The PDK used here is ASAP7 with modified .lib files: the timing, capacitance and power values were changed, while the .lef, .gds and wire RC files are unchanged. All results below are for the modified .lib, and differ from what the original PDK gives.

--- src/rtl/minisrc_bus_pkg.sv ---
// Shared definitions for the Mini-SRC internal bus sequencer.
// Contents: bus code map, opcode encodings, FSM state encoding and a helper
// that tells whether a bus code names a loadable register.
package minisrc_bus_pkg;

    localparam int unsigned NUM_BUS_SEL = 24;
    localparam int unsigned CODE_W      = 5;
    localparam int unsigned OP_W        = 2;
    localparam int unsigned STEP_W      = 2;
    localparam int unsigned STATE_W     = 2;

    // Source/destination codes; the code is also the bit index in both select vectors.
    localparam logic [CODE_W-1:0] CODE_R0     = 5'd0;
    localparam logic [CODE_W-1:0] CODE_R1     = 5'd1;
    localparam logic [CODE_W-1:0] CODE_R2     = 5'd2;
    localparam logic [CODE_W-1:0] CODE_R3     = 5'd3;
    localparam logic [CODE_W-1:0] CODE_R4     = 5'd4;
    localparam logic [CODE_W-1:0] CODE_R5     = 5'd5;
    localparam logic [CODE_W-1:0] CODE_R6     = 5'd6;
    localparam logic [CODE_W-1:0] CODE_R7     = 5'd7;
    localparam logic [CODE_W-1:0] CODE_R8     = 5'd8;
    localparam logic [CODE_W-1:0] CODE_R9     = 5'd9;
    localparam logic [CODE_W-1:0] CODE_R10    = 5'd10;
    localparam logic [CODE_W-1:0] CODE_R11    = 5'd11;
    localparam logic [CODE_W-1:0] CODE_R12    = 5'd12;
    localparam logic [CODE_W-1:0] CODE_R13    = 5'd13;
    localparam logic [CODE_W-1:0] CODE_R14    = 5'd14;
    localparam logic [CODE_W-1:0] CODE_R15    = 5'd15;
    localparam logic [CODE_W-1:0] CODE_HI     = 5'd16;
    localparam logic [CODE_W-1:0] CODE_LO     = 5'd17;
    localparam logic [CODE_W-1:0] CODE_ZHIGH  = 5'd18;
    localparam logic [CODE_W-1:0] CODE_ZLOW   = 5'd19;
    localparam logic [CODE_W-1:0] CODE_PC     = 5'd20;
    localparam logic [CODE_W-1:0] CODE_MDR    = 5'd21;
    localparam logic [CODE_W-1:0] CODE_INPORT = 5'd22;
    localparam logic [CODE_W-1:0] CODE_C      = 5'd23;

    localparam logic [OP_W-1:0] OP_MOVE  = 2'b00;
    localparam logic [OP_W-1:0] OP_SWAP  = 2'b01;
    localparam logic [OP_W-1:0] OP_LOADC = 2'b10;
    localparam logic [OP_W-1:0] OP_RSVD  = 2'b11;

    localparam logic [STATE_W-1:0] ST_IDLE   = 2'd0;
    localparam logic [STATE_W-1:0] ST_SETTLE = 2'd1;
    localparam logic [STATE_W-1:0] ST_XFER   = 2'd2;

    // Codes that have a load enable: R0-R15, HI, LO, PC, MDR.
    function automatic logic is_reg_target(input logic [CODE_W-1:0] code);
        return (code <= CODE_LO) || (code == CODE_PC) || (code == CODE_MDR);
    endfunction

endpackage

--- src/rtl/bus_sel_decoder.sv ---
// Decodes a 5-bit bus code into a one-hot select vector.
// Ports:
//   code  in  5   bus code (bit index of the select to raise)
//   en    in  1   when low the vector is all-zero
//   sel_c out 24  one-hot select, all-zero for codes above 23
module bus_sel_decoder
    import minisrc_bus_pkg::*;
(
    input  logic [CODE_W-1:0]      code,
    input  logic                   en,
    output logic [NUM_BUS_SEL-1:0] sel_c
);

    // Comparing against every index keeps out-of-range codes all-zero.
    always_comb begin
        sel_c = '0;
        for (int unsigned i = 0; i < NUM_BUS_SEL; i++) begin
            sel_c[i] = en && (code == CODE_W'(i));
        end
    end

endmodule

--- src/rtl/bus_transfer_sequencer.sv ---
// Initiator side of the Mini-SRC internal bus: accepts MOVE/SWAP/LOADC
// requests and sequences one-hot source selects and register load enables.
// Ports:
//   clock, clear          clock and synchronous active-high reset
//   req_valid/req_ready   request handshake; ready only while idle
//   req_op/src/dst        operation and bus codes, latched at accept
//   bus_out_sel           one-hot bus source select
//   reg_in_sel            one-hot register load enable
//   busy                  inverse of req_ready
//   done / err            one-cycle completion / rejection pulses
module bus_transfer_sequencer
    import minisrc_bus_pkg::*;
#(
    parameter int unsigned SETTLE_CYCLES = 0,
    parameter int unsigned SCRATCH_REG   = 15
) (
    input  logic                   clock,
    input  logic                   clear,
    input  logic                   req_valid,
    output logic                   req_ready,
    input  logic [OP_W-1:0]        req_op,
    input  logic [CODE_W-1:0]      req_src,
    input  logic [CODE_W-1:0]      req_dst,
    output logic [NUM_BUS_SEL-1:0] bus_out_sel,
    output logic [NUM_BUS_SEL-1:0] reg_in_sel,
    output logic                   busy,
    output logic                   done,
    output logic                   err
);

    localparam int unsigned        CNT_W          = 3;
    localparam logic [CNT_W-1:0]   SETTLE_LAST    = CNT_W'(SETTLE_CYCLES - 1);
    localparam logic               HAS_SETTLE     = (SETTLE_CYCLES != 0);
    localparam logic [CODE_W-1:0]  SCRATCH_CODE   = CODE_W'(SCRATCH_REG);
    localparam logic [STEP_W-1:0]  SWAP_LAST_STEP = STEP_W'(2);
    localparam logic [STATE_W-1:0] ST_FIRST       = HAS_SETTLE ? ST_SETTLE : ST_XFER;

    logic [STATE_W-1:0]     state_q, state_d;
    logic [STEP_W-1:0]      step_q, step_d;
    logic [CNT_W-1:0]       settle_cnt_q, settle_cnt_d;
    logic [OP_W-1:0]        op_q, op_d;
    logic [CODE_W-1:0]      src_q, src_d;
    logic [CODE_W-1:0]      dst_q, dst_d;
    logic                   done_q, done_d;
    logic                   err_q, err_d;
    logic                   ready_q, ready_d;
    logic                   busy_q, busy_d;
    logic [NUM_BUS_SEL-1:0] bus_sel_q, bus_sel_d;
    logic [NUM_BUS_SEL-1:0] reg_sel_q, reg_sel_d;

    logic                   req_illegal_c;
    logic [STEP_W-1:0]      last_step_c;
    logic [CODE_W-1:0]      src_code_c, dst_code_c;
    logic                   bus_en_c, reg_en_c;

    // Request validation, evaluated on the accept edge.
    always_comb begin
        req_illegal_c = 1'b0;
        if (req_op == OP_RSVD) begin
            req_illegal_c = 1'b1;
        end
        if ((req_op != OP_LOADC) && (req_src > CODE_C)) begin
            req_illegal_c = 1'b1;
        end
        if (!is_reg_target(req_dst)) begin
            req_illegal_c = 1'b1;
        end
        if ((req_op == OP_SWAP) &&
            (!is_reg_target(req_src) || (req_src == SCRATCH_CODE) || (req_dst == SCRATCH_CODE))) begin
            req_illegal_c = 1'b1;
        end
    end

    assign last_step_c = (op_q == OP_SWAP) ? SWAP_LAST_STEP : '0;

    // Next-state logic for the sequencer FSM and its counters.
    always_comb begin
        state_d      = state_q;
        step_d       = step_q;
        settle_cnt_d = settle_cnt_q;
        op_d         = op_q;
        src_d        = src_q;
        dst_d        = dst_q;
        done_d       = 1'b0;
        err_d        = 1'b0;

        case (state_q)
            ST_IDLE: begin
                if (req_valid) begin
                    if (req_illegal_c) begin
                        err_d = 1'b1;
                    end else begin
                        op_d         = req_op;
                        src_d        = req_src;
                        dst_d        = req_dst;
                        step_d       = '0;
                        settle_cnt_d = '0;
                        state_d      = ST_FIRST;
                    end
                end
            end
            ST_SETTLE: begin
                if (settle_cnt_q == SETTLE_LAST) begin
                    state_d = ST_XFER;
                end else begin
                    settle_cnt_d = settle_cnt_q + CNT_W'(1);
                end
            end
            ST_XFER: begin
                if (step_q == last_step_c) begin
                    state_d = ST_IDLE;
                    done_d  = 1'b1;
                end else begin
                    step_d       = step_q + STEP_W'(1);
                    settle_cnt_d = '0;
                    state_d      = ST_FIRST;
                end
            end
            default: begin
                state_d = ST_IDLE;
            end
        endcase
    end

    // Bus codes for the step that will be active next cycle; SWAP rotates through the scratch.
    always_comb begin
        src_code_c = src_d;
        dst_code_c = dst_d;
        if (op_d == OP_LOADC) begin
            src_code_c = CODE_C;
        end else if (op_d == OP_SWAP) begin
            case (step_d)
                2'd0: begin
                    dst_code_c = SCRATCH_CODE;
                end
                2'd1: begin
                    src_code_c = dst_d;
                    dst_code_c = src_d;
                end
                default: begin
                    src_code_c = SCRATCH_CODE;
                end
            endcase
        end
    end

    assign bus_en_c = (state_d == ST_SETTLE) || (state_d == ST_XFER);
    assign reg_en_c = (state_d == ST_XFER);
    assign ready_d  = (state_d == ST_IDLE);
    assign busy_d   = ~ready_d;

    bus_sel_decoder u_bus_dec (
        .code  (src_code_c),
        .en    (bus_en_c),
        .sel_c (bus_sel_d)
    );

    bus_sel_decoder u_reg_dec (
        .code  (dst_code_c),
        .en    (reg_en_c),
        .sel_c (reg_sel_d)
    );

    // State and output registers.
    always_ff @(posedge clock) begin
        if (clear) begin
            state_q      <= ST_IDLE;
            step_q       <= '0;
            settle_cnt_q <= '0;
            op_q         <= OP_MOVE;
            src_q        <= '0;
            dst_q        <= '0;
            done_q       <= 1'b0;
            err_q        <= 1'b0;
            ready_q      <= 1'b1;
            busy_q       <= 1'b0;
            bus_sel_q    <= '0;
            reg_sel_q    <= '0;
        end else begin
            state_q      <= state_d;
            step_q       <= step_d;
            settle_cnt_q <= settle_cnt_d;
            op_q         <= op_d;
            src_q        <= src_d;
            dst_q        <= dst_d;
            done_q       <= done_d;
            err_q        <= err_d;
            ready_q      <= ready_d;
            busy_q       <= busy_d;
            bus_sel_q    <= bus_sel_d;
            reg_sel_q    <= reg_sel_d;
        end
    end

    assign req_ready   = ready_q;
    assign busy        = busy_q;
    assign done        = done_q;
    assign err         = err_q;
    assign bus_out_sel = bus_sel_q;
    assign reg_in_sel  = reg_sel_q;

endmodule

--- config.mk ---
export PLATFORM = asap7
export DESIGN_NAME = bus_transfer_sequencer
export DESIGN_NICKNAME = d
export VERILOG_FILES = /design/src/rtl/minisrc_bus_pkg.sv /design/src/rtl/bus_sel_decoder.sv /design/src/rtl/bus_transfer_sequencer.sv
export SDC_FILE = /design/constraint.sdc
export NUM_CORES = 1
export LEC_CHECK = 0
export BUFFER_PORTS_ARGS = -buffer_cell BUFx2_ASAP7_75t_R
export CORE_ASPECT_RATIO = 1.5
export CORE_MARGIN = 0.5
export CORE_UTILIZATION = 56
export CORNER = TC
export CTS_BUF_LIST = BUFx16f_ASAP7_75t_R
export CTS_CLUSTER_DIAMETER = 25
export DETAILED_ROUTE_END_ITERATION = 8
export PLACE_DENSITY = 0.81
export SETUP_SLACK_MARGIN = 40.0
export SLEW_MARGIN = 20
export SYNTH_ARGS = -nofsm -noshare
export SYNTH_HDL_FRONTEND = slang
export SYNTH_SLANG_ARGS = --single-unit
export TC_NLDM_LIB_FILES = /design/modified/asap7sc7p5t_AO_RVT_TT_nldm_211120.lib /design/modified/asap7sc7p5t_INVBUF_RVT_TT_nldm_220122.lib /design/modified/asap7sc7p5t_OA_RVT_TT_nldm_211120.lib /design/modified/asap7sc7p5t_SIMPLE_RVT_TT_nldm_211120.lib /design/modified/asap7sc7p5t_SEQ_RVT_TT_nldm_220123.lib
--- constraint.sdc ---
# times in ps, capacitances in fF
create_clock -name clock -period 310 [get_ports clock]
set_clock_uncertainty 15 [all_clocks]
set_input_delay 15.5 -clock clock [delete_from_list [all_inputs] [get_ports clock]]
set_output_delay 15.5 -clock clock [all_outputs]
set_load 5 [all_outputs]
--- asap7_excerpts/config.mk ---
# Excerpt of asap7/config.mk
# A value set with ?= is a default, which the design's own settings replace.
export DONT_USE_CELLS          = *x1p*_ASAP7* *xp*_ASAP7*
export DONT_USE_CELLS          += SDF* ICG*
export IO_PLACER_H             ?= M4
export IO_PLACER_V             ?= M5
export MIN_ROUTING_LAYER       ?= M2
export MIN_CLK_ROUTING_LAYER   ?= M4
export MAX_ROUTING_LAYER       ?= M7
--- asap7_excerpts/tech.lef ---
# Excerpt of asap7/lef/asap7_tech_1x_201209.lef
LAYER M1
  TYPE ROUTING ;
  DIRECTION VERTICAL ;
  PITCH 0.036 ;
  WIDTH 0.018 ;
END M1
LAYER M2
  TYPE ROUTING ;
  DIRECTION HORIZONTAL ;
  WIDTH 0.018 ;
  PITCH 0.045 0.036 ;
END M2
LAYER M3
  TYPE ROUTING ;
  DIRECTION VERTICAL ;
  PITCH 0.036 ;
  WIDTH 0.018 ;
END M3
LAYER M4
  TYPE ROUTING ;
  DIRECTION HORIZONTAL ;
  PITCH 0.048 ;
  WIDTH 0.024 ;
END M4
LAYER M5
  TYPE ROUTING ;
  DIRECTION VERTICAL ;
  PITCH 0.048 ;
  WIDTH 0.024 ;
END M5
LAYER M6
  TYPE ROUTING ;
  DIRECTION HORIZONTAL ;
  PITCH 0.064 ;
  WIDTH 0.032 ;
END M6
LAYER M7
  TYPE ROUTING ;
  DIRECTION VERTICAL ;
  PITCH 0.064 ;
  WIDTH 0.032 ;
  TYPE ROUTING ;
  DIRECTION VERTICAL ;
END M7
# Excerpt of asap7/lef/asap7sc7p5t_28_R_1x_220121a.lef
SITE asap7sc7p5t
  CLASS CORE ;
  SIZE 0.054 BY 0.270 ;
END asap7sc7p5t
--- asap7_excerpts/setRC.tcl ---
# Excerpt of asap7/setRC.tcl
# Resistance in kohm and capacitance in fF, per um of wire. Final timing uses extracted values instead.
set_layer_rc -layer M2 -resistance 4.62311E-02 -capacitance 1.84542E-01
set_layer_rc -layer M3 -resistance 3.63251E-02 -capacitance 1.53955E-01
set_layer_rc -layer M4 -resistance 2.03083E-02 -capacitance 1.89434E-01
set_layer_rc -layer M5 -resistance 1.93005E-02 -capacitance 1.71593E-01
set_layer_rc -layer M6 -resistance 1.18619E-02 -capacitance 1.76146E-01
set_layer_rc -layer M7 -resistance 1.25311E-02 -capacitance 1.47030E-01
set_wire_rc -signal -resistance 3.23151E-02 -capacitance 1.73323E-01
set_wire_rc -clock -resistance 5.13971E-02 -capacitance 1.44549E-01
--- asap7_excerpts/modified/cells.lib ---
/* modified .lib: these are not the original PDK's values */
/* Excerpt of the modified library that the flow read. Cells: for some kinds of gate, the type with
   the most instances after synthesis of the first run. It also covers part of the worst setup path
   after synthesis of the first run. Delay tables are given for some arcs of that path, cut to the
   rows and columns near its slews and loads. Where several tables fit an arc's edges, the slowest
   sets its delay; tables that set no delay on this path are left out. The other tables are samples,
   cut to their first index points. All files have the units and conditions of the first. Other
   cells, attributes and tables are omitted. */
/* /design/modified/asap7sc7p5t_AO_RVT_TT_nldm_211120.lib (modified) */
library (asap7sc7p5t_AO_RVT_TT_nldm_211120) {
  delay_model : table_lookup;
  capacitive_load_unit (1,ff);
  leakage_power_unit : "1pW";
  time_unit : "1ps";
  voltage_unit : "1V";
  nom_voltage : 0.7;
  lu_table_template (delay_template_7x7_x1) {
    variable_1 : input_net_transition;
    variable_2 : total_output_net_capacitance;
  }
  cell (AO21x1_ASAP7_75t_R) {
    area : 0.08748;
    leakage_power () {
      value : 133.466;
    }
    pin (Y) {
      direction : output;
      function : "(A1 * A2) + (B)";
    }
    pin (A1) {
      direction : input;
      capacitance : 0.505983;
      rise_capacitance : 0.505983;
      fall_capacitance : 0.498206;
    }
    pin (A2) {
      direction : input;
      capacitance : 0.518718;
      rise_capacitance : 0.518718;
      fall_capacitance : 0.518345;
    }
    pin (B) {
      direction : input;
      capacitance : 0.519371;
      rise_capacitance : 0.513704;
      fall_capacitance : 0.519371;
    }
  }
  cell (AO221x1_ASAP7_75t_R) {
    area : 0.1458;
    pin (Y) {
      direction : output;
      function : "(A1 * A2) + (B1 * B2) + (C)";
      timing () {
        related_pin : "B2";
        timing_sense : positive_unate;
        timing_type : combinational;
        when : "(A1 * !A2 * B1 * !C)";
        cell_rise (delay_template_7x7_x1) {
          index_1 ("10, 20, 40");
          index_2 ("0.72, 1.44, 2.88");
          values ( \
            "13.2172, 15.2771, 18.8295", \
            "14.435, 16.4867, 20.0463", \
            "16.5954, 18.6938, 22.2846" \
          );
        }
      }
    }
    pin (A1) {
      direction : input;
      capacitance : 0.429438;
      rise_capacitance : 0.423078;
      fall_capacitance : 0.429438;
    }
    pin (A2) {
      direction : input;
      capacitance : 0.398221;
      rise_capacitance : 0.396207;
      fall_capacitance : 0.398221;
    }
    pin (B1) {
      direction : input;
      capacitance : 0.471231;
      rise_capacitance : 0.471057;
      fall_capacitance : 0.471231;
    }
    pin (B2) {
      direction : input;
      capacitance : 0.441308;
      rise_capacitance : 0.441308;
      fall_capacitance : 0.436259;
    }
    pin (C) {
      direction : input;
      capacitance : 0.438309;
      rise_capacitance : 0.432479;
      fall_capacitance : 0.438309;
    }
  }
}
/* /design/modified/asap7sc7p5t_INVBUF_RVT_TT_nldm_220122.lib (modified) */
library (asap7sc7p5t_INVBUF_RVT_TT_nldm_211120) {
  lu_table_template (delay_template_7x7_x1) {
    variable_1 : input_net_transition;
    variable_2 : total_output_net_capacitance;
  }
  power_lut_template (power_template_7x7_x1) {
    variable_1 : input_transition_time;
    variable_2 : total_output_net_capacitance;
  }
  cell (BUFx2_ASAP7_75t_R) {
    area : 0.0729;
    leakage_power () {
      value : 137.79;
    }
    pin (Y) {
      direction : output;
      function : "A";
    }
    pin (A) {
      direction : input;
      capacitance : 0.534279;
      rise_capacitance : 0.534279;
      fall_capacitance : 0.53423;
    }
  }
  cell (BUFx3_ASAP7_75t_R) {
    area : 0.08748;
    pin (Y) {
      direction : output;
      function : "A";
      timing () {
        related_pin : "A";
        timing_sense : positive_unate;
        timing_type : combinational;
        cell_rise (delay_template_7x7_x1) {
          index_1 ("5, 10");
          index_2 ("1.44, 2.88, 5.76");
          values ( \
            "8.74146, 10.1135, 12.5197", \
            "9.75156, 11.1168, 13.5214" \
          );
        }
      }
    }
    pin (A) {
      direction : input;
      capacitance : 0.62959;
      rise_capacitance : 0.62959;
      fall_capacitance : 0.629566;
    }
  }
  cell (INVx1_ASAP7_75t_R) {
    area : 0.04374;
    leakage_power () {
      value : 36.3227;
    }
    pin (Y) {
      direction : output;
      function : "!A";
      timing () {
        related_pin : "A";
        timing_sense : negative_unate;
        timing_type : combinational;
        cell_fall (delay_template_7x7_x1) {
          index_1 ("10, 20, 40");
          index_2 ("1.44, 2.88, 5.76");
          values ( \
            "5.99416, 8.75371, 14.248", \
            "7.89084, 10.857, 16.3412", \
            "10.5153, 14.5041, 20.6789" \
          );
        }
      }
      internal_power () {
        related_pin : "A";
        rise_power (power_template_7x7_x1) {
          index_1 ("5, 10, 20");
          index_2 ("0.72, 1.44, 2.88");
          values ( \
            "0.0765929, 0.0785969, 0.0799508", \
            "0.0732293, 0.0751199, 0.0756989", \
            "0.07205, 0.0732451, 0.0756208" \
          );
        }
      }
    }
    pin (A) {
      direction : input;
      capacitance : 0.750113;
      rise_capacitance : 0.750113;
      fall_capacitance : 0.749773;
    }
  }
}
/* /design/modified/asap7sc7p5t_OA_RVT_TT_nldm_211120.lib (modified) */
library (asap7sc7p5t_OA_RVT_TT_nldm_211120) {
  lu_table_template (delay_template_7x7_x1) {
    variable_1 : input_net_transition;
    variable_2 : total_output_net_capacitance;
  }
  cell (OA211x2_ASAP7_75t_R) {
    area : 0.11664;
    leakage_power () {
      value : 156.862;
    }
    pin (Y) {
      direction : output;
      function : "(A1 * B * C) + (A2 * B * C)";
    }
    pin (A1) {
      direction : input;
      capacitance : 0.575949;
      rise_capacitance : 0.570085;
      fall_capacitance : 0.575949;
    }
    pin (A2) {
      direction : input;
      capacitance : 0.609951;
      rise_capacitance : 0.609648;
      fall_capacitance : 0.609951;
    }
    pin (B) {
      direction : input;
      capacitance : 0.464698;
      rise_capacitance : 0.464698;
      fall_capacitance : 0.457308;
    }
    pin (C) {
      direction : input;
      capacitance : 0.477256;
      rise_capacitance : 0.477256;
      fall_capacitance : 0.46711;
    }
  }
  cell (OA31x2_ASAP7_75t_R) {
    area : 0.2187;
    pin (Y) {
      direction : output;
      function : "(A1 * B1) + (A2 * B1) + (A3 * B1)";
      timing () {
        related_pin : "A3";
        timing_sense : positive_unate;
        timing_type : combinational;
        cell_fall (delay_template_7x7_x1) {
          index_1 ("5, 10, 20, 40");
          index_2 ("1.44, 2.88");
          values ( \
            "18.4907, 21.2492", \
            "19.4418, 22.2093", \
            "21.6611, 24.4157", \
            "25.6721, 28.5076" \
          );
        }
      }
    }
    pin (A1) {
      direction : input;
      capacitance : 1.04047;
      rise_capacitance : 1.02136;
      fall_capacitance : 1.04047;
    }
    pin (A2) {
      direction : input;
      capacitance : 1.04585;
      rise_capacitance : 1.02866;
      fall_capacitance : 1.04585;
    }
    pin (A3) {
      direction : input;
      capacitance : 1.2551;
      rise_capacitance : 1.2551;
      fall_capacitance : 1.25336;
    }
    pin (B1) {
      direction : input;
      capacitance : 0.592124;
      rise_capacitance : 0.592124;
      fall_capacitance : 0.582978;
    }
  }
}
/* /design/modified/asap7sc7p5t_SIMPLE_RVT_TT_nldm_211120.lib (modified) */
library (asap7sc7p5t_SIMPLE_RVT_TT_nldm_211120) {
  lu_table_template (delay_template_7x7_x1) {
    variable_1 : input_net_transition;
    variable_2 : total_output_net_capacitance;
  }
  power_lut_template (power_template_7x7_x1) {
    variable_1 : input_transition_time;
    variable_2 : total_output_net_capacitance;
  }
  cell (AND2x2_ASAP7_75t_R) {
    area : 0.08748;
    leakage_power () {
      value : 160.271;
    }
    pin (Y) {
      direction : output;
      function : "(A * B)";
      internal_power () {
        related_pin : "B";
        rise_power (power_template_7x7_x1) {
          index_1 ("5, 10, 20");
          index_2 ("1.44, 2.88");
          values ( \
            "0.14358, 0.15008", \
            "0.140806, 0.147235", \
            "0.135811, 0.139542" \
          );
        }
      }
    }
    pin (A) {
      direction : input;
      capacitance : 0.420494;
      rise_capacitance : 0.420494;
      fall_capacitance : 0.40899;
    }
    pin (B) {
      direction : input;
      capacitance : 0.4579;
      rise_capacitance : 0.457642;
      fall_capacitance : 0.4579;
    }
  }
  cell (AND3x1_ASAP7_75t_R) {
    area : 0.08748;
    pin (Y) {
      direction : output;
      function : "(A * B * C)";
      timing () {
        related_pin : "C";
        timing_sense : positive_unate;
        timing_type : combinational;
        cell_rise (delay_template_7x7_x1) {
          index_1 ("10, 20");
          index_2 ("0.72, 1.44, 2.88");
          values ( \
            "13.1136, 15.1344, 18.6234", \
            "14.0593, 16.0749, 19.5555" \
          );
        }
      }
    }
    pin (A) {
      direction : input;
      capacitance : 0.513087;
      rise_capacitance : 0.512519;
      fall_capacitance : 0.513087;
    }
    pin (B) {
      direction : input;
      capacitance : 0.481123;
      rise_capacitance : 0.481123;
      fall_capacitance : 0.470758;
    }
    pin (C) {
      direction : input;
      capacitance : 0.480492;
      rise_capacitance : 0.480492;
      fall_capacitance : 0.469171;
    }
  }
  cell (NAND2x1_ASAP7_75t_R) {
    area : 0.08748;
    leakage_power () {
      value : 61.1278;
    }
    pin (Y) {
      direction : output;
      function : "(!A) + (!B)";
      timing () {
        related_pin : "B";
        timing_sense : negative_unate;
        timing_type : combinational;
        cell_rise (delay_template_7x7_x1) {
          index_1 ("5, 10, 20");
          index_2 ("2.88, 5.76, 11.52");
          values ( \
            "15.0894, 25.0777, 44.8902", \
            "16.5668, 26.6152, 46.4508", \
            "19.7068, 29.7108, 49.6655" \
          );
        }
      }
    }
    pin (A) {
      direction : input;
      capacitance : 0.851557;
      rise_capacitance : 0.851557;
      fall_capacitance : 0.820415;
    }
    pin (B) {
      direction : input;
      capacitance : 0.851685;
      rise_capacitance : 0.850405;
      fall_capacitance : 0.851685;
    }
  }
  cell (NOR2x1_ASAP7_75t_R) {
    area : 0.08748;
    leakage_power () {
      value : 70.574;
    }
    pin (Y) {
      direction : output;
      function : "(!A * !B)";
      timing () {
        related_pin : "A";
        timing_sense : negative_unate;
        timing_type : combinational;
        cell_rise (delay_template_7x7_x1) {
          index_1 ("5, 10");
          index_2 ("0.72, 1.44");
          values ( \
            "7.12204, 9.27502", \
            "8.27587, 10.4459" \
          );
        }
      }
    }
    pin (A) {
      direction : input;
      capacitance : 1.02139;
      rise_capacitance : 0.983018;
      fall_capacitance : 1.02139;
    }
    pin (B) {
      direction : input;
      capacitance : 1.03752;
      rise_capacitance : 1.03752;
      fall_capacitance : 1.035;
    }
  }
  cell (OR3x1_ASAP7_75t_R) {
    area : 0.08748;
    pin (Y) {
      direction : output;
      function : "(A) + (B) + (C)";
      timing () {
        related_pin : "C";
        timing_sense : positive_unate;
        timing_type : combinational;
        cell_fall (delay_template_7x7_x1) {
          index_1 ("5, 10, 20, 40");
          index_2 ("0.72, 1.44");
          values ( \
            "22.9277, 25.8593", \
            "23.8407, 26.7901", \
            "25.5532, 28.4985", \
            "28.5773, 31.5516" \
          );
        }
      }
    }
    pin (A) {
      direction : input;
      capacitance : 0.514613;
      rise_capacitance : 0.514613;
      fall_capacitance : 0.512788;
    }
    pin (B) {
      direction : input;
      capacitance : 0.481164;
      rise_capacitance : 0.471316;
      fall_capacitance : 0.481164;
    }
    pin (C) {
      direction : input;
      capacitance : 0.481413;
      rise_capacitance : 0.470647;
      fall_capacitance : 0.481413;
    }
  }
  cell (OR4x1_ASAP7_75t_R) {
    area : 0.10206;
    leakage_power () {
      value : 63.9554;
    }
    pin (Y) {
      direction : output;
      function : "(A) + (B) + (C) + (D)";
    }
    pin (A) {
      direction : input;
      capacitance : 0.518672;
      rise_capacitance : 0.518672;
      fall_capacitance : 0.515473;
    }
    pin (B) {
      direction : input;
      capacitance : 0.480114;
      rise_capacitance : 0.470734;
      fall_capacitance : 0.480114;
    }
    pin (C) {
      direction : input;
      capacitance : 0.476566;
      rise_capacitance : 0.467215;
      fall_capacitance : 0.476566;
    }
    pin (D) {
      direction : input;
      capacitance : 0.493492;
      rise_capacitance : 0.482669;
      fall_capacitance : 0.493492;
    }
  }
}
/* /design/modified/asap7sc7p5t_SEQ_RVT_TT_nldm_220123.lib (modified) */
library (asap7sc7p5t_SEQ_RVT_TT_nldm_220123) {
  lu_table_template (delay_template_7x7) {
    variable_1 : input_net_transition;
    variable_2 : total_output_net_capacitance;
  }
  power_lut_template (passive_power_template_7x1) {
    variable_1 : input_transition_time;
  }
  cell (DFFHQNx1_ASAP7_75t_R) {
    area : 0.2916;
    leakage_power () {
      value : 126.355;
    }
    pin (QN) {
      direction : output;
      function : "IQN";
      timing () {
        related_pin : "CLK";
        timing_sense : non_unate;
        timing_type : rising_edge;
        cell_rise (delay_template_7x7) {
          index_1 ("5, 10");
          index_2 ("2.88, 5.76");
          values ( \
            "46.562, 56.9419", \
            "47.9137, 58.2922" \
          );
        }
      }
    }
    pin (CLK) {
      direction : input;
      capacitance : 0.441504;
      rise_capacitance : 0.441254;
      fall_capacitance : 0.441504;
      internal_power () {
        when : "(!D * !QN)";
        fall_power (passive_power_template_7x1) {
          index_1 ("5, 10, 20");
          values ( \
            "0.355779, 0.353651, 0.349994" \
          );
        }
      }
    }
    pin (D) {
      direction : input;
      capacitance : 0.519704;
      rise_capacitance : 0.519704;
      fall_capacitance : 0.516807;
    }
    ff (IQN,IQNN) {
      clocked_on : "CLK";
      next_state : "!D";
    }
  }
}
The following results are with the modified .lib, not the original.
Cells and area after synthesis of the first run, for the excerpt's cell types
Cells by type
  INVx1: count 73, total area 3.193 um2
  DFFHQNx1: count 71, total area 20.704 um2
  AND2x2: count 56, total area 4.899 um2
  AND3x1: count 25, total area 2.187 um2
  AO21x1: count 21, total area 1.837 um2
  NOR2x1: count 19, total area 1.662 um2
  NAND2x1: count 13, total area 1.137 um2
  BUFx2: count 6, total area 0.437 um2
  OA211x2: count 5, total area 0.583 um2
  AO221x1: count 4, total area 0.583 um2
  OR4x1: count 4, total area 0.408 um2
  OR3x1: count 4, total area 0.350 um2
  BUFx3: count 3, total area 0.262 um2
  OA31x2: count 1, total area 0.219 um2
  types not in the excerpt (20): count 66, total area 8.719 um2
  total: count 371, total area 47.181 um2

Worst setup path after synthesis of the first run, arc by arc
No wires, ideal clock.
Launch
  kind: reg2reg
  clock arrival at the launching flip-flop: 0.0 ps
Arc by arc
  DFFHQNx1: pins CLK to QN, edges rise to rise, input slew 0.0 ps, load capacitance 3.99 fF, cell delay 49.2 ps, output arrival 49.2 ps
  INVx1: pins A to Y, edges rise to fall, input slew 36.1 ps, load capacitance 2.26 fF, cell delay 12.2 ps, output arrival 61.4 ps
  OR3x1: pins C to Y, edges fall to fall, input slew 13.7 ps, load capacitance 1.25 fF, cell delay 26.7 ps, output arrival 88.0 ps
  OA31x2: pins A3 to Y, edges fall to fall, input slew 12.8 ps, load capacitance 1.31 fF, cell delay 19.8 ps, output arrival 107.8 ps
  NAND2x1: pins B to Y, edges fall to rise, input slew 10.1 ps, load capacitance 5.17 fF, cell delay 24.6 ps, output arrival 132.4 ps
  AND3x1: pins B to Y, edges rise to rise, input slew 45.2 ps, load capacitance 3.28 fF, cell delay 23.3 ps, output arrival 155.7 ps
  AO221x1: pins B2 to Y, edges rise to rise, input slew 18.8 ps, load capacitance 0.63 fF, cell delay 14.0 ps, output arrival 169.7 ps
  BUFx3: pins A to Y, edges rise to rise, input slew 7.2 ps, load capacitance 4.42 fF, cell delay 11.8 ps, output arrival 181.5 ps
  AND4x1: pins C to Y, edges rise to rise, input slew 9.8 ps, load capacitance 1.88 fF, cell delay 19.6 ps, output arrival 201.2 ps
  AND3x1: pins C to Y, edges rise to rise, input slew 13.2 ps, load capacitance 0.52 fF, cell delay 12.9 ps, output arrival 214.0 ps
End of the path
  arrival: 214.0 ps
  required time: 284.8 ps
  setup slack: 70.7 ps

The following results are with the modified .lib, not the original.
==> reports/results.ini, run 1 <==
[critical_path]
cpMaxStageDelayCell=DFFHQNx1
worstPathCellList=AND3x1 > NAND3x1 > BUFx3 > AO21x1 > OR4x1 > NAND3x1 > AND4x1 > AND3x1
worstPathArrival_ps=260
path_max_fanout=12
start_kind=flip-flop
critPathRequiredTime_ps=309
max_stage_delay_ps=57
critPathKind=flip-flop to flip-flop
cp-end-kind=flip-flop

[global_routing]
grt_max_degree=19
grt_overflow=0
grt_usage_pct=9.55
grt_pass1_wl_um=1240
grt_pass1_vias=2987

[pwr]
p_comb_share_pct=15.5
power_w=0.000550
switchingPower_w=0.000175
p_sw_share_pct=31.7
p_per_area_nw_per_um2=9660
seq_power_share_pct=32.8
leakage_nw=45.6
intPower_w=0.000375
vdd_drop_max_mv=3.68
clkPwrFrac_pct=51.7

[cells_and_area]
syn2layout_area_growth_pct=20.6
fin_area_sq_um=56.9
n_antenna_cell=0
nets=457
drive_gt1_share_pct=36.5

[yosys]
synth_area_leaders=DFFHQNx1, AND2x2, INVx1, AND4x1, AND3x1
seq_area_frac_synth_pct=43.9
synthTopCellsByCount=INVx1, DFFHQNx1, AND2x2
synth_nets=386
synth.most_common_cell=INVx1
synth_warnings=1
synthCells=371
synth_area_leader_cell=DFFHQNx1
synth_cell_types=34
ys.flop_type=DFFHQNx1
synth_area_per_cell_sq_um=0.127
synth-seq-cells=71
synth_top_area_share_pct=43.9
syn-cell-area_sq_um=47.2
synthArstFlopShare_pct=0

[routing]
routed-via-count=3125
drt-total-wl_um=749
ant_nets=0
drt_pre_antenna_iters=4
drtIter0Drc=94
drc=0
wire_per_inst_um=1.42
avgViaCountPerCell=5.92

[sta]
hold_viol_final=0
finalCriticalPeriod_ps=261
post-route-period-util_pct=84.2
tightestPinTransition_ps=78.6
rsz0062_at_grt=false
fmax_ghz=3.83
relSlewSlack_pct=75.4
tns_ps=0
slew_viol_final=0
finalSetupViolations=0

[clock_network]
clkSinkCount=71
clock-root-buffer=BUFx16f
clk_pin_slew_ps=7
clock_latency_ps=27
clk_path_buf_depth=2
cts_setup_buffers=0
h-tree-depth=3
cts_resized=0
cts_buffers=9
cts_tree=built

[placed_design]
gp_congestion=0.505
hpwlAfterDp_um=599
port_buffers=66
place_area_sq_um=53.5

[floorplan]
die_area_sq_um=104
coreArea_sq_um=82.5
initial_core_util_pct=57.2
num_rows=41
die_w_um=8.49
die_h_um=12.2
ioPinCount=67

[hold_path]
min_path_type=primary input to flip-flop

[flow_run]
drv_cap=0

[outcome]
status=complete, no violations

-- worst paths after layout --
kind | cells past startpoint | from | to | slack [ps]
worst max-delay path | 8 | state_q[1] | bus_out_sel[21] | 49
worst min-delay path | 4 | req_dst[2] | dst_q[2] | 3
worst max register to register | 8 | state_q[1] | bus_out_sel[21] | 49
worst min register to register | 1 | settle_cnt_q[2] | settle_cnt_q[2] | 27
-- cell usage in the layout (no fill, tap or decap) --
cell / count
AND2x2: 56
AND3x1: 25
AND4x1: 22
AND5x2: 1
AO211x2: 1
AO21x1: 21
AO21x2: 1
AO221x1: 4
AO22x1: 2
AO31x2: 2
AO32x1: 2
AOI211x1: 2
AOI21x1: 6
AOI221x1: 2
AOI22x1: 4
BUFx16f: 9
BUFx2: 68
BUFx3: 4
DFFHQNx1: 71
INVx1: 73
INVx2: 4
INVx4: 2
NAND2x1: 13
NAND2x2: 2
NAND3x1: 2
NOR2x1: 19
NOR3x1: 4
OA211x2: 5
OA21x2: 5
OA31x2: 1
OAI21x1: 2
OR2x2: 2
OR3x1: 4
OR4x1: 4
OR5x1: 1
-- stage by stage --
stage / setup slack, ps / cells / hold slack (ps) / util [%]
after floorplan: 70.7 / 371 / 13.5 / -
after global placement: 58.2 / 511 / 24.3 / 64.8
after detailed placement: 53.8 / 511 / 25.9 / 64.8
after CTS: 52.0 / 527 / 0.627 / 68.9
after global routing: 41.0 / 528 / 3.71 / 69.0
final: 49.0 / 528 / 3.04 / 69.0
-- logic make-up after synthesis --
| family | share of synthesized area [%] |
|---|---|
| compound gates | 15.5 |
| buf+inv | 9.43 |
| flops | 43.9 |
| simple gates | 31.2 |
-- flip-flops by register name (all words and copies together) (netlist names), 2 cells and up --
register      count
settle_cnt_q      3
bus_out_sel      24
state_q           2
src_q             5
step_q            2
reg_in_sel       24
dst_q             5
op_q              2
-- critical path: cells and delay by family (launching register included) --
kind | cells | cell delay [ps]
DFF | 1 | 57
buffers and inverters | 1 | 23
and+or+nand+nor | 6 | 137
AOI/OAI and AO/OA | 1 | 15
-- routing by layer --
metal / wire length, um / up-vias / share of wire [%] / track usage [%]
M4: 47 / 42 / 6.3 / 3.16
M7: 0 / - / 0 / 0
M1: - / 1358 / - / -
M5: 29 / 0 / 3.9 / 3.57
M2: 255 / 1602 / 34 / 18.3
M3: 417 / 123 / 56 / 21.2
M6: 0 / 0 / 0 / 0
-- final cells by class --
type,instances,area [sq um]
clock buffers,9,2.89
inverters,73,3.19
well taps,82,2.39
repair buffers,72,5.31
clock inverters,6,0.408
flip-flops and latches,71,20.7
multi-input cells,215,22.0
fillers,436,25.6
-- repair_timing --
action                                  in CTS  in global routing
endpoints found under the setup margin       0                  0
hold endpoints to repair                     2                  1
hold buffers                                 1                  1
-- power by group through the flow --
stage | sequential (W) | combinational, W | clock [W]
2_1_floorplan | 0.000182 | 0.0000729 | 0
3_3_place_gp | 0.000183 | 0.0000836 | 0
3_5_place_dp | 0.000183 | 0.0000845 | 0
4_1_cts | 0.000180 | 0.0000849 | 0.000287
5_1_grt | 0.000180 | 0.0000898 | 0.000298
6_report | 0.000180 | 0.0000853 | 0.000284
Note: power is estimated with default switching activity, not from simulation.
==> run 2: changes to the inputs <==
- ABC_AREA: default -> 1
- CORE_UTILIZATION: 56 -> 50
- PLACE_DENSITY: 0.81 -> 0.77
- clock period: 310 -> 220 ps (I/O delays scaled with it)
The following results are with the modified .lib, not the original.
==> reports/results.ini, run 2 <==
[cells_and_area]
post-route-util_pct=68.8  ; -0.22 points
n_antenna_cell=0  ; unchanged
nets=510  ; +12%
drive_gt1_share_pct=45.4  ; +8.9 points
multi_input_area_sq_um=22.4  ; +1.6%
fin_area_sq_um=62.1  ; +9.1%
syn2layout_area_growth_pct=34.8
final_common_cell=INVx1
fillers=480  ; +10%
mostFrequentLayoutCells=INVx1, BUFx2, DFFHQNx1
regArea_sq_um=20.7  ; unchanged

[clock_network]
clock_latency_ps=26  ; about the same
clock-root-buffer=BUFx16f
cts_tree=built
clk_pin_slew_ps=6  ; about the same
clk_path_buf_depth=2  ; unchanged
clkSinkCount=71  ; unchanged
cts_buffers=9  ; unchanged
h-tree-depth=3  ; unchanged

[global_routing]
grt_pass1_wl_um=1240  ; +0.32%
grt_max_degree=26  ; +7
grt_overflow=0  ; unchanged
grt_pass1_vias=3045  ; +1.9%
grt_usage_pct=8.77  ; -0.78 points

[yosys]
seq_area_frac_synth_pct=45.0  ; +1.1 points
synth_area_per_cell_sq_um=0.121  ; -5.2%
syn-cell-area_sq_um=46.1  ; -2.4%
synth_area_leaders=DFFHQNx1, AND2x2, AOI21x1, INVx1, AND3x1
synthCells=382  ; +3.0%
ys.flop_type=DFFHQNx1
synth_cell_types=24  ; -29%
synth-seq-cells=71  ; unchanged
synth_nets=397  ; +2.8%
synth_area_leader_cell=DFFHQNx1
synth_top_area_share_pct=45.0  ; +1.1 points
synth.most_common_cell=INVx1
synthArstFlopShare_pct=0  ; unchanged
synth_warnings=1  ; unchanged
synthTopCellsByCount=INVx1, AND2x2, DFFHQNx1

[pwr]
leakage_nw=56.1  ; +23%
vdd_drop_max_mv=5.45  ; +48%
power_w=0.000820  ; +49%
p_per_area_nw_per_um2=13200  ; +37%
clkPwrFrac_pct=47.8  ; -3.9 points
seq_power_share_pct=31.1  ; -1.7 points
p_sw_share_pct=32.3  ; +0.53 points
switchingPower_w=0.000265  ; +52%
p_comb_share_pct=21.1  ; +5.6 points
intPower_w=0.000555  ; +48%

[floorplan]
ioPinCount=67  ; unchanged
die_h_um=12.8  ; +4.2%
die_area_sq_um=113  ; +8.4%
initial_core_util_pct=51.0  ; -6.2 points
coreArea_sq_um=90.3  ; +9.4%
num_rows=43  ; +4.9%
die_w_um=8.84  ; +4.0%

[routing]
ant_nets=0  ; unchanged
wl_m4_um=40  ; -15%
drtIter0Drc=21  ; -78%
routed-via-count=3109  ; -0.51%
wire_per_inst_um=1.29  ; -8.9%
drt_pre_antenna_iters=3  ; -1
wl_m3_um=443  ; +6.2%
top_layer_used=M5
avgViaCountPerCell=5.31  ; -10%
drt-total-wl_um=757  ; +1.1%
route.layer.m2.wl_um=245  ; -3.9%
drc=0  ; unchanged

[critical_path]
worstPathArrival_ps=219  ; -42 ps
critPathKind=flip-flop to flip-flop
cp_common_cell=AOI21x1
worstPathCellList=INVx1 > AND2x2 > NOR2x1 > NOR2x1 > OA21x2 > AOI21x1 > INVx1 > NAND2x2 > AOI21x1 > AOI21x1 > INVx1 > AOI21x1 > AND2x2 > AND2x2
start_kind=flip-flop
max_stage_delay_ps=41  ; -17 ps
cpMaxStageDelayCell=DFFHQNx1
cp-end-kind=flip-flop
path_max_fanout=5  ; -7
critPathRequiredTime_ps=221  ; -88 ps

[sta]
finalSetupViolations=0  ; unchanged
tightestPinTransition_ps=94.1  ; +15.5 ps
worst_slack_ps=2.49  ; -46.5 ps
fmax_ghz=4.60  ; +20%
hold_viol_final=0  ; unchanged
finalCriticalPeriod_ps=218  ; -43.5 ps
rsz0062_at_grt=true
tns_ps=0  ; unchanged
relSlewSlack_pct=70.6  ; -4.8 points
post-route-period-util_pct=98.9  ; +15 points
slew_viol_final=0  ; unchanged

[flow_run]
drv_cap=0  ; unchanged

[placed_design]
post-place-ws_ps=5.68  ; -48.1 ps
gp_congestion=0.517  ; +2.4%
port_buffers=66  ; unchanged
hpwlAfterDp_um=566  ; -5.5%
place_area_sq_um=54.0  ; +0.98%

[outcome]
status=complete, no violations

[hold_path]
min_path_type=primary input to flip-flop

==> run 2: layout make-up <==
class                   count  share of cell area [%]
well taps                  86                    4.04
flip-flops and latches     71                    33.3
clock buffers               9                    4.65
multi-input cells         204                    36.0
repair buffers            110                    14.2
clock inverters             7                   0.587
inverters                  99                    7.16
==> run 2: kinds of logic (layout without fill, tap and decap cells) <==
kind of cell / count (synthesis) / count (layout) / share of synthesized area [%]
simple gates: 140 / 141 / 27.6
buf+inv: 108 / 225 / 11.2
flops: 71 / 71 / 45.0
compound gates: 63 / 63 / 16.3
==> run 2: worst paths after layout <==
kind | start | end | slack [ps] | depth (start not counted)
min reg2reg | step_q[0] | done | 33 | 1
min | req_src[0] | src_q[0] | 1 | 5
max | op_q[0] | bus_out_sel[23] | 2 | 14
max reg2reg | op_q[0] | bus_out_sel[23] | 2 | 14
==> run 2: through the flow <==
stage | hold WS, ps | cells
after floorplan | 5.95 | 382
after global placement | 16.8 | 534
after detailed placement | 17.1 | 534
after CTS | 0.232 | 575
after global routing | 0.118 | 586
final | 1.03 | 586
==> run 2: power by group through the flow <==
stage,clock [W],combinational (W),sequential [W]
2_1_floorplan,0,0.000121,0.000257
3_3_place_gp,0,0.000141,0.000258
3_5_place_dp,0,0.000143,0.000258
4_1_cts,0.000394,0.000159,0.000255
5_1_grt,0.000406,0.000182,0.000255
6_report,0.000392,0.000173,0.000255
==> run 2: what timing repair did <==
| item | CTS | global route |
|---|---|---|
| hold endpoints to repair | 24 | 0 |
| gates resized for setup | 24 | 14 |
| setup buffers | 8 | 10 |
| gates cloned | 1 | 1 |
| hold buffers | 16 | 0 |
| pin swaps | 19 | 20 |
| setup endpoints to repair | 51 | 51 |
==> run 2: worst max-delay path: cells and delay by family (launching register included) <==
| kind | cells | cell delay [ps] |
|---|---|---|
| buffers and inverters | 3 | 24 |
| AOI/OAI and AO/OA | 5 | 60 |
| DFF | 1 | 41 |
| and+or+nand+nor | 6 | 66 |
==> run 2: layer usage <==
layer / vias up / GRT usage, %
M1: 1384 / -
M2: 1570 / 14.6
M3: 112 / 20.9
M4: 43 / 2.58
M5: 0 / 3.94
M6: 0 / 0
M7: - / 0
==> run 3: changes to the inputs <==
==> constraint.sdc (replaced) <==
# times in ps, capacitances in fF
create_clock -name clock -period 220 [get_ports clock]
set_clock_uncertainty 15 [all_clocks]
set_input_delay 22 -clock clock [delete_from_list [all_inputs] [get_ports clock]]
set_output_delay 22 -clock clock [all_outputs]
set_load 5 [all_outputs]
The following results are with the modified .lib, not the original.
==> reports/results.ini, run 3 (synthesis results as in run 2) <==
[outcome]
status=complete, no violations

[hold_path]
hp-start=req_src[0]
min_to=src_q[0]
min_path_type=primary input to flip-flop
min_path_cells=4  ; -1

[cells_and_area]
mostFrequentLayoutCells=INVx1, DFFHQNx1, BUFx2
syn2layout_area_growth_pct=33.4
n_antenna_cell=0  ; unchanged
final_common_cell=INVx1
drive_gt1_share_pct=44.7  ; -0.68 points
nets=494  ; -3.1%
fin_cells=569  ; -2.9%

[pwr]
clkPwrFrac_pct=47.6  ; -0.2 points
switchingPower_w=0.000266  ; +0.51%
p_comb_share_pct=21.4  ; +0.3 points
seq_power_share_pct=31.0  ; about the same
p_per_area_nw_per_um2=13400  ; +1.3%
leakage_nw=55.7  ; -0.75%
power_w=0.000822  ; +0.25%
vdd_drop_max_mv=6.08  ; +12%
p_sw_share_pct=32.4  ; +0.085 points
intPower_w=0.000556  ; +0.12%

[placed_design]
post-place-ws_ps=2.10  ; -3.58 ps
gp_congestion=0.519  ; +0.39%
port_buffers=66  ; unchanged
hpwlAfterDp_um=593  ; +4.8%
dpl.cell_count=536  ; +0.37%

[global_routing]
grt_pass1_vias=3113  ; +2.2%
grt_usage_pct=8.92  ; +0.15 points
grt_pass1_wl_um=1260  ; +1.9%
grt_overflow=0  ; unchanged
grt_max_degree=26  ; unchanged

[critical_path]
reg2reg_depth=13  ; -1
path_max_fanout=5  ; unchanged
crit_family=simple AND/OR/NAND/NOR gates
critPathKind=flip-flop to flip-flop
worstPathArrival_ps=218  ; about the same
ff2ff_setup_slack_ps=0.5  ; -2 ps
r2r_start=op_q[0]
worstPathCellList=INVx1 > AND2x2 > NOR2x1 > NOR2x1 > OA21x2 > AOI21x1 > INVx1 > NAND2x2 > AOI21x1 > AOI211x1 > BUFx3 > AND3x4 > AND3x1
start_kind=flip-flop
max_stage_delay_ps=41  ; about the same
r2r_end=bus_out_sel[15]
cpMaxStageDelayCell=DFFHQNx1
critPathRequiredTime_ps=219  ; -3 ps
path_buf_inv=3  ; unchanged
cp-end-kind=flip-flop

[sta]
tightestPinTransition_ps=93.8  ; -0.271 ps
post-route-period-util_pct=99.8  ; +0.90 points
fmax_ghz=4.56  ; -0.90%
rsz0062_at_grt=true
finalSetupViolations=0  ; unchanged
slew_viol_final=0  ; unchanged
finalCriticalPeriod_ps=219  ; +1.97 ps
relSlewSlack_pct=70.7  ; +0.085 points
hold_viol_final=0  ; unchanged
worst_slack_ps=0.520  ; -1.97 ps

[floorplan]
coreArea_sq_um=90.3  ; unchanged
die_area_sq_um=113  ; unchanged
die_w_um=8.84  ; unchanged
initial_core_util_pct=51.0  ; unchanged
num_rows=43  ; unchanged
die_h_um=12.8  ; unchanged
ioPinCount=67  ; unchanged

[flow_run]
drv_cap=0  ; unchanged

[clock_network]
ctsHoldBuffers=0  ; -16
clock_latency_ps=27  ; about the same
h-tree-depth=3  ; unchanged
clk_pin_slew_ps=6  ; about the same
clock-root-buffer=BUFx16f
cts_buffers=9  ; unchanged
clk_path_buf_depth=2  ; unchanged
cts_tree=built
clkSinkCount=71  ; unchanged

[routing]
drt-total-wl_um=774  ; +2.2%
routed-via-count=3103  ; -0.19%
drt_pre_antenna_iters=3  ; unchanged
ant_nets=0  ; unchanged
top_layer_used=M5
drc=0  ; unchanged
drtIter0Drc=17  ; -19%
wl_m4_um=46  ; +15%
wl_m3_um=444  ; +0.23%
wire_per_inst_um=1.36  ; +5.3%
avgViaCountPerCell=5.45  ; +2.8%
route.layer.m2.wl_um=252  ; +2.9%

[run 3: cell types whose count changed in the layout (fill, tap and decap cells not counted), sizes merged]
cell / before / now
BUF: 119 / 103
INV: 106 / 105
[run 3: worst min-delay path, delay by kind of cell]
| family | cells | cell delay, ps |
|---|---|---|
| and+or+nand+nor | 1 | 10 |
| buffers and inverters | 2 | 13 |
| AOI/OAI and AO/OA | 1 | 7 |
[run 3: power by group through the flow]
stage	registers (W)	clock network, W	logic [W]
after CTS	0.000255	0.000394	0.000166
final	0.000255	0.000391	0.000176
after global placement	0.000258	0	0.000144
after detailed placement	0.000258	0	0.000146
after floorplan	0.000257	0	0.000121
after global routing	0.000255	0.000406	0.000185
[run 3: per-layer routing]
| metal | track usage, % | up-vias |
|---|---|---|
| M1 | - | 1351 |
| M2 | 15.4 | 1581 |
| M3 | 20.8 | 124 |
| M4 | 2.58 | 47 |
| M5 | 4.16 | 0 |
| M6 | 0 | 0 |
| M7 | 0 | - |
[run 3: layout make-up]
type                            instances  area, sq um
Clock buffer                            9         2.89
Clock inverter                          6        0.335
Fill cell                             459         28.8
Inverter                               99         4.42
Multi-Input combinational cell        204         23.0
Sequential cell                        71         20.7
Tap cell                               86         2.51
Timing Repair Buffer                   94         7.58
[run 3: what timing repair did]
item | in CTS | in global routing
pin swaps | 8 | 19
gates resized for setup | 23 | 23
setup buffers | 13 | 3
endpoints found under the setup margin | 51 | 51
gates cloned | 2 | 0
endpoints found under the hold margin | 0 | 0
[run 3: worst max-delay path by stage]
stage                    start               to  cells after the start
finish                 op_q[0]  bus_out_sel[15]                     13
global route           op_q[0]  bus_out_sel[15]                     13
CTS                    op_q[0]  bus_out_sel[19]                     14
detailed placement     op_q[0]  bus_out_sel[12]                     13
global placement     req_op[1]   reg_in_sel[22]                     15
floorplan           state_q[0]  bus_out_sel[22]                     11
[run 3: stage by stage]
stage          setup TNS, ps  instance area [sq um]  utilization, %  hold slack, ps
6_report                   0                   61.4            68.1            1.61
2_1_floorplan              0                   46.7               -            17.0
4_1_cts                    0                   60.0            66.4            1.00
3_5_place_dp               0                   54.2            60.0            28.7
5_1_grt                 -114                   61.4            68.1            1.66
3_3_place_gp               0                   54.2            60.0            28.4
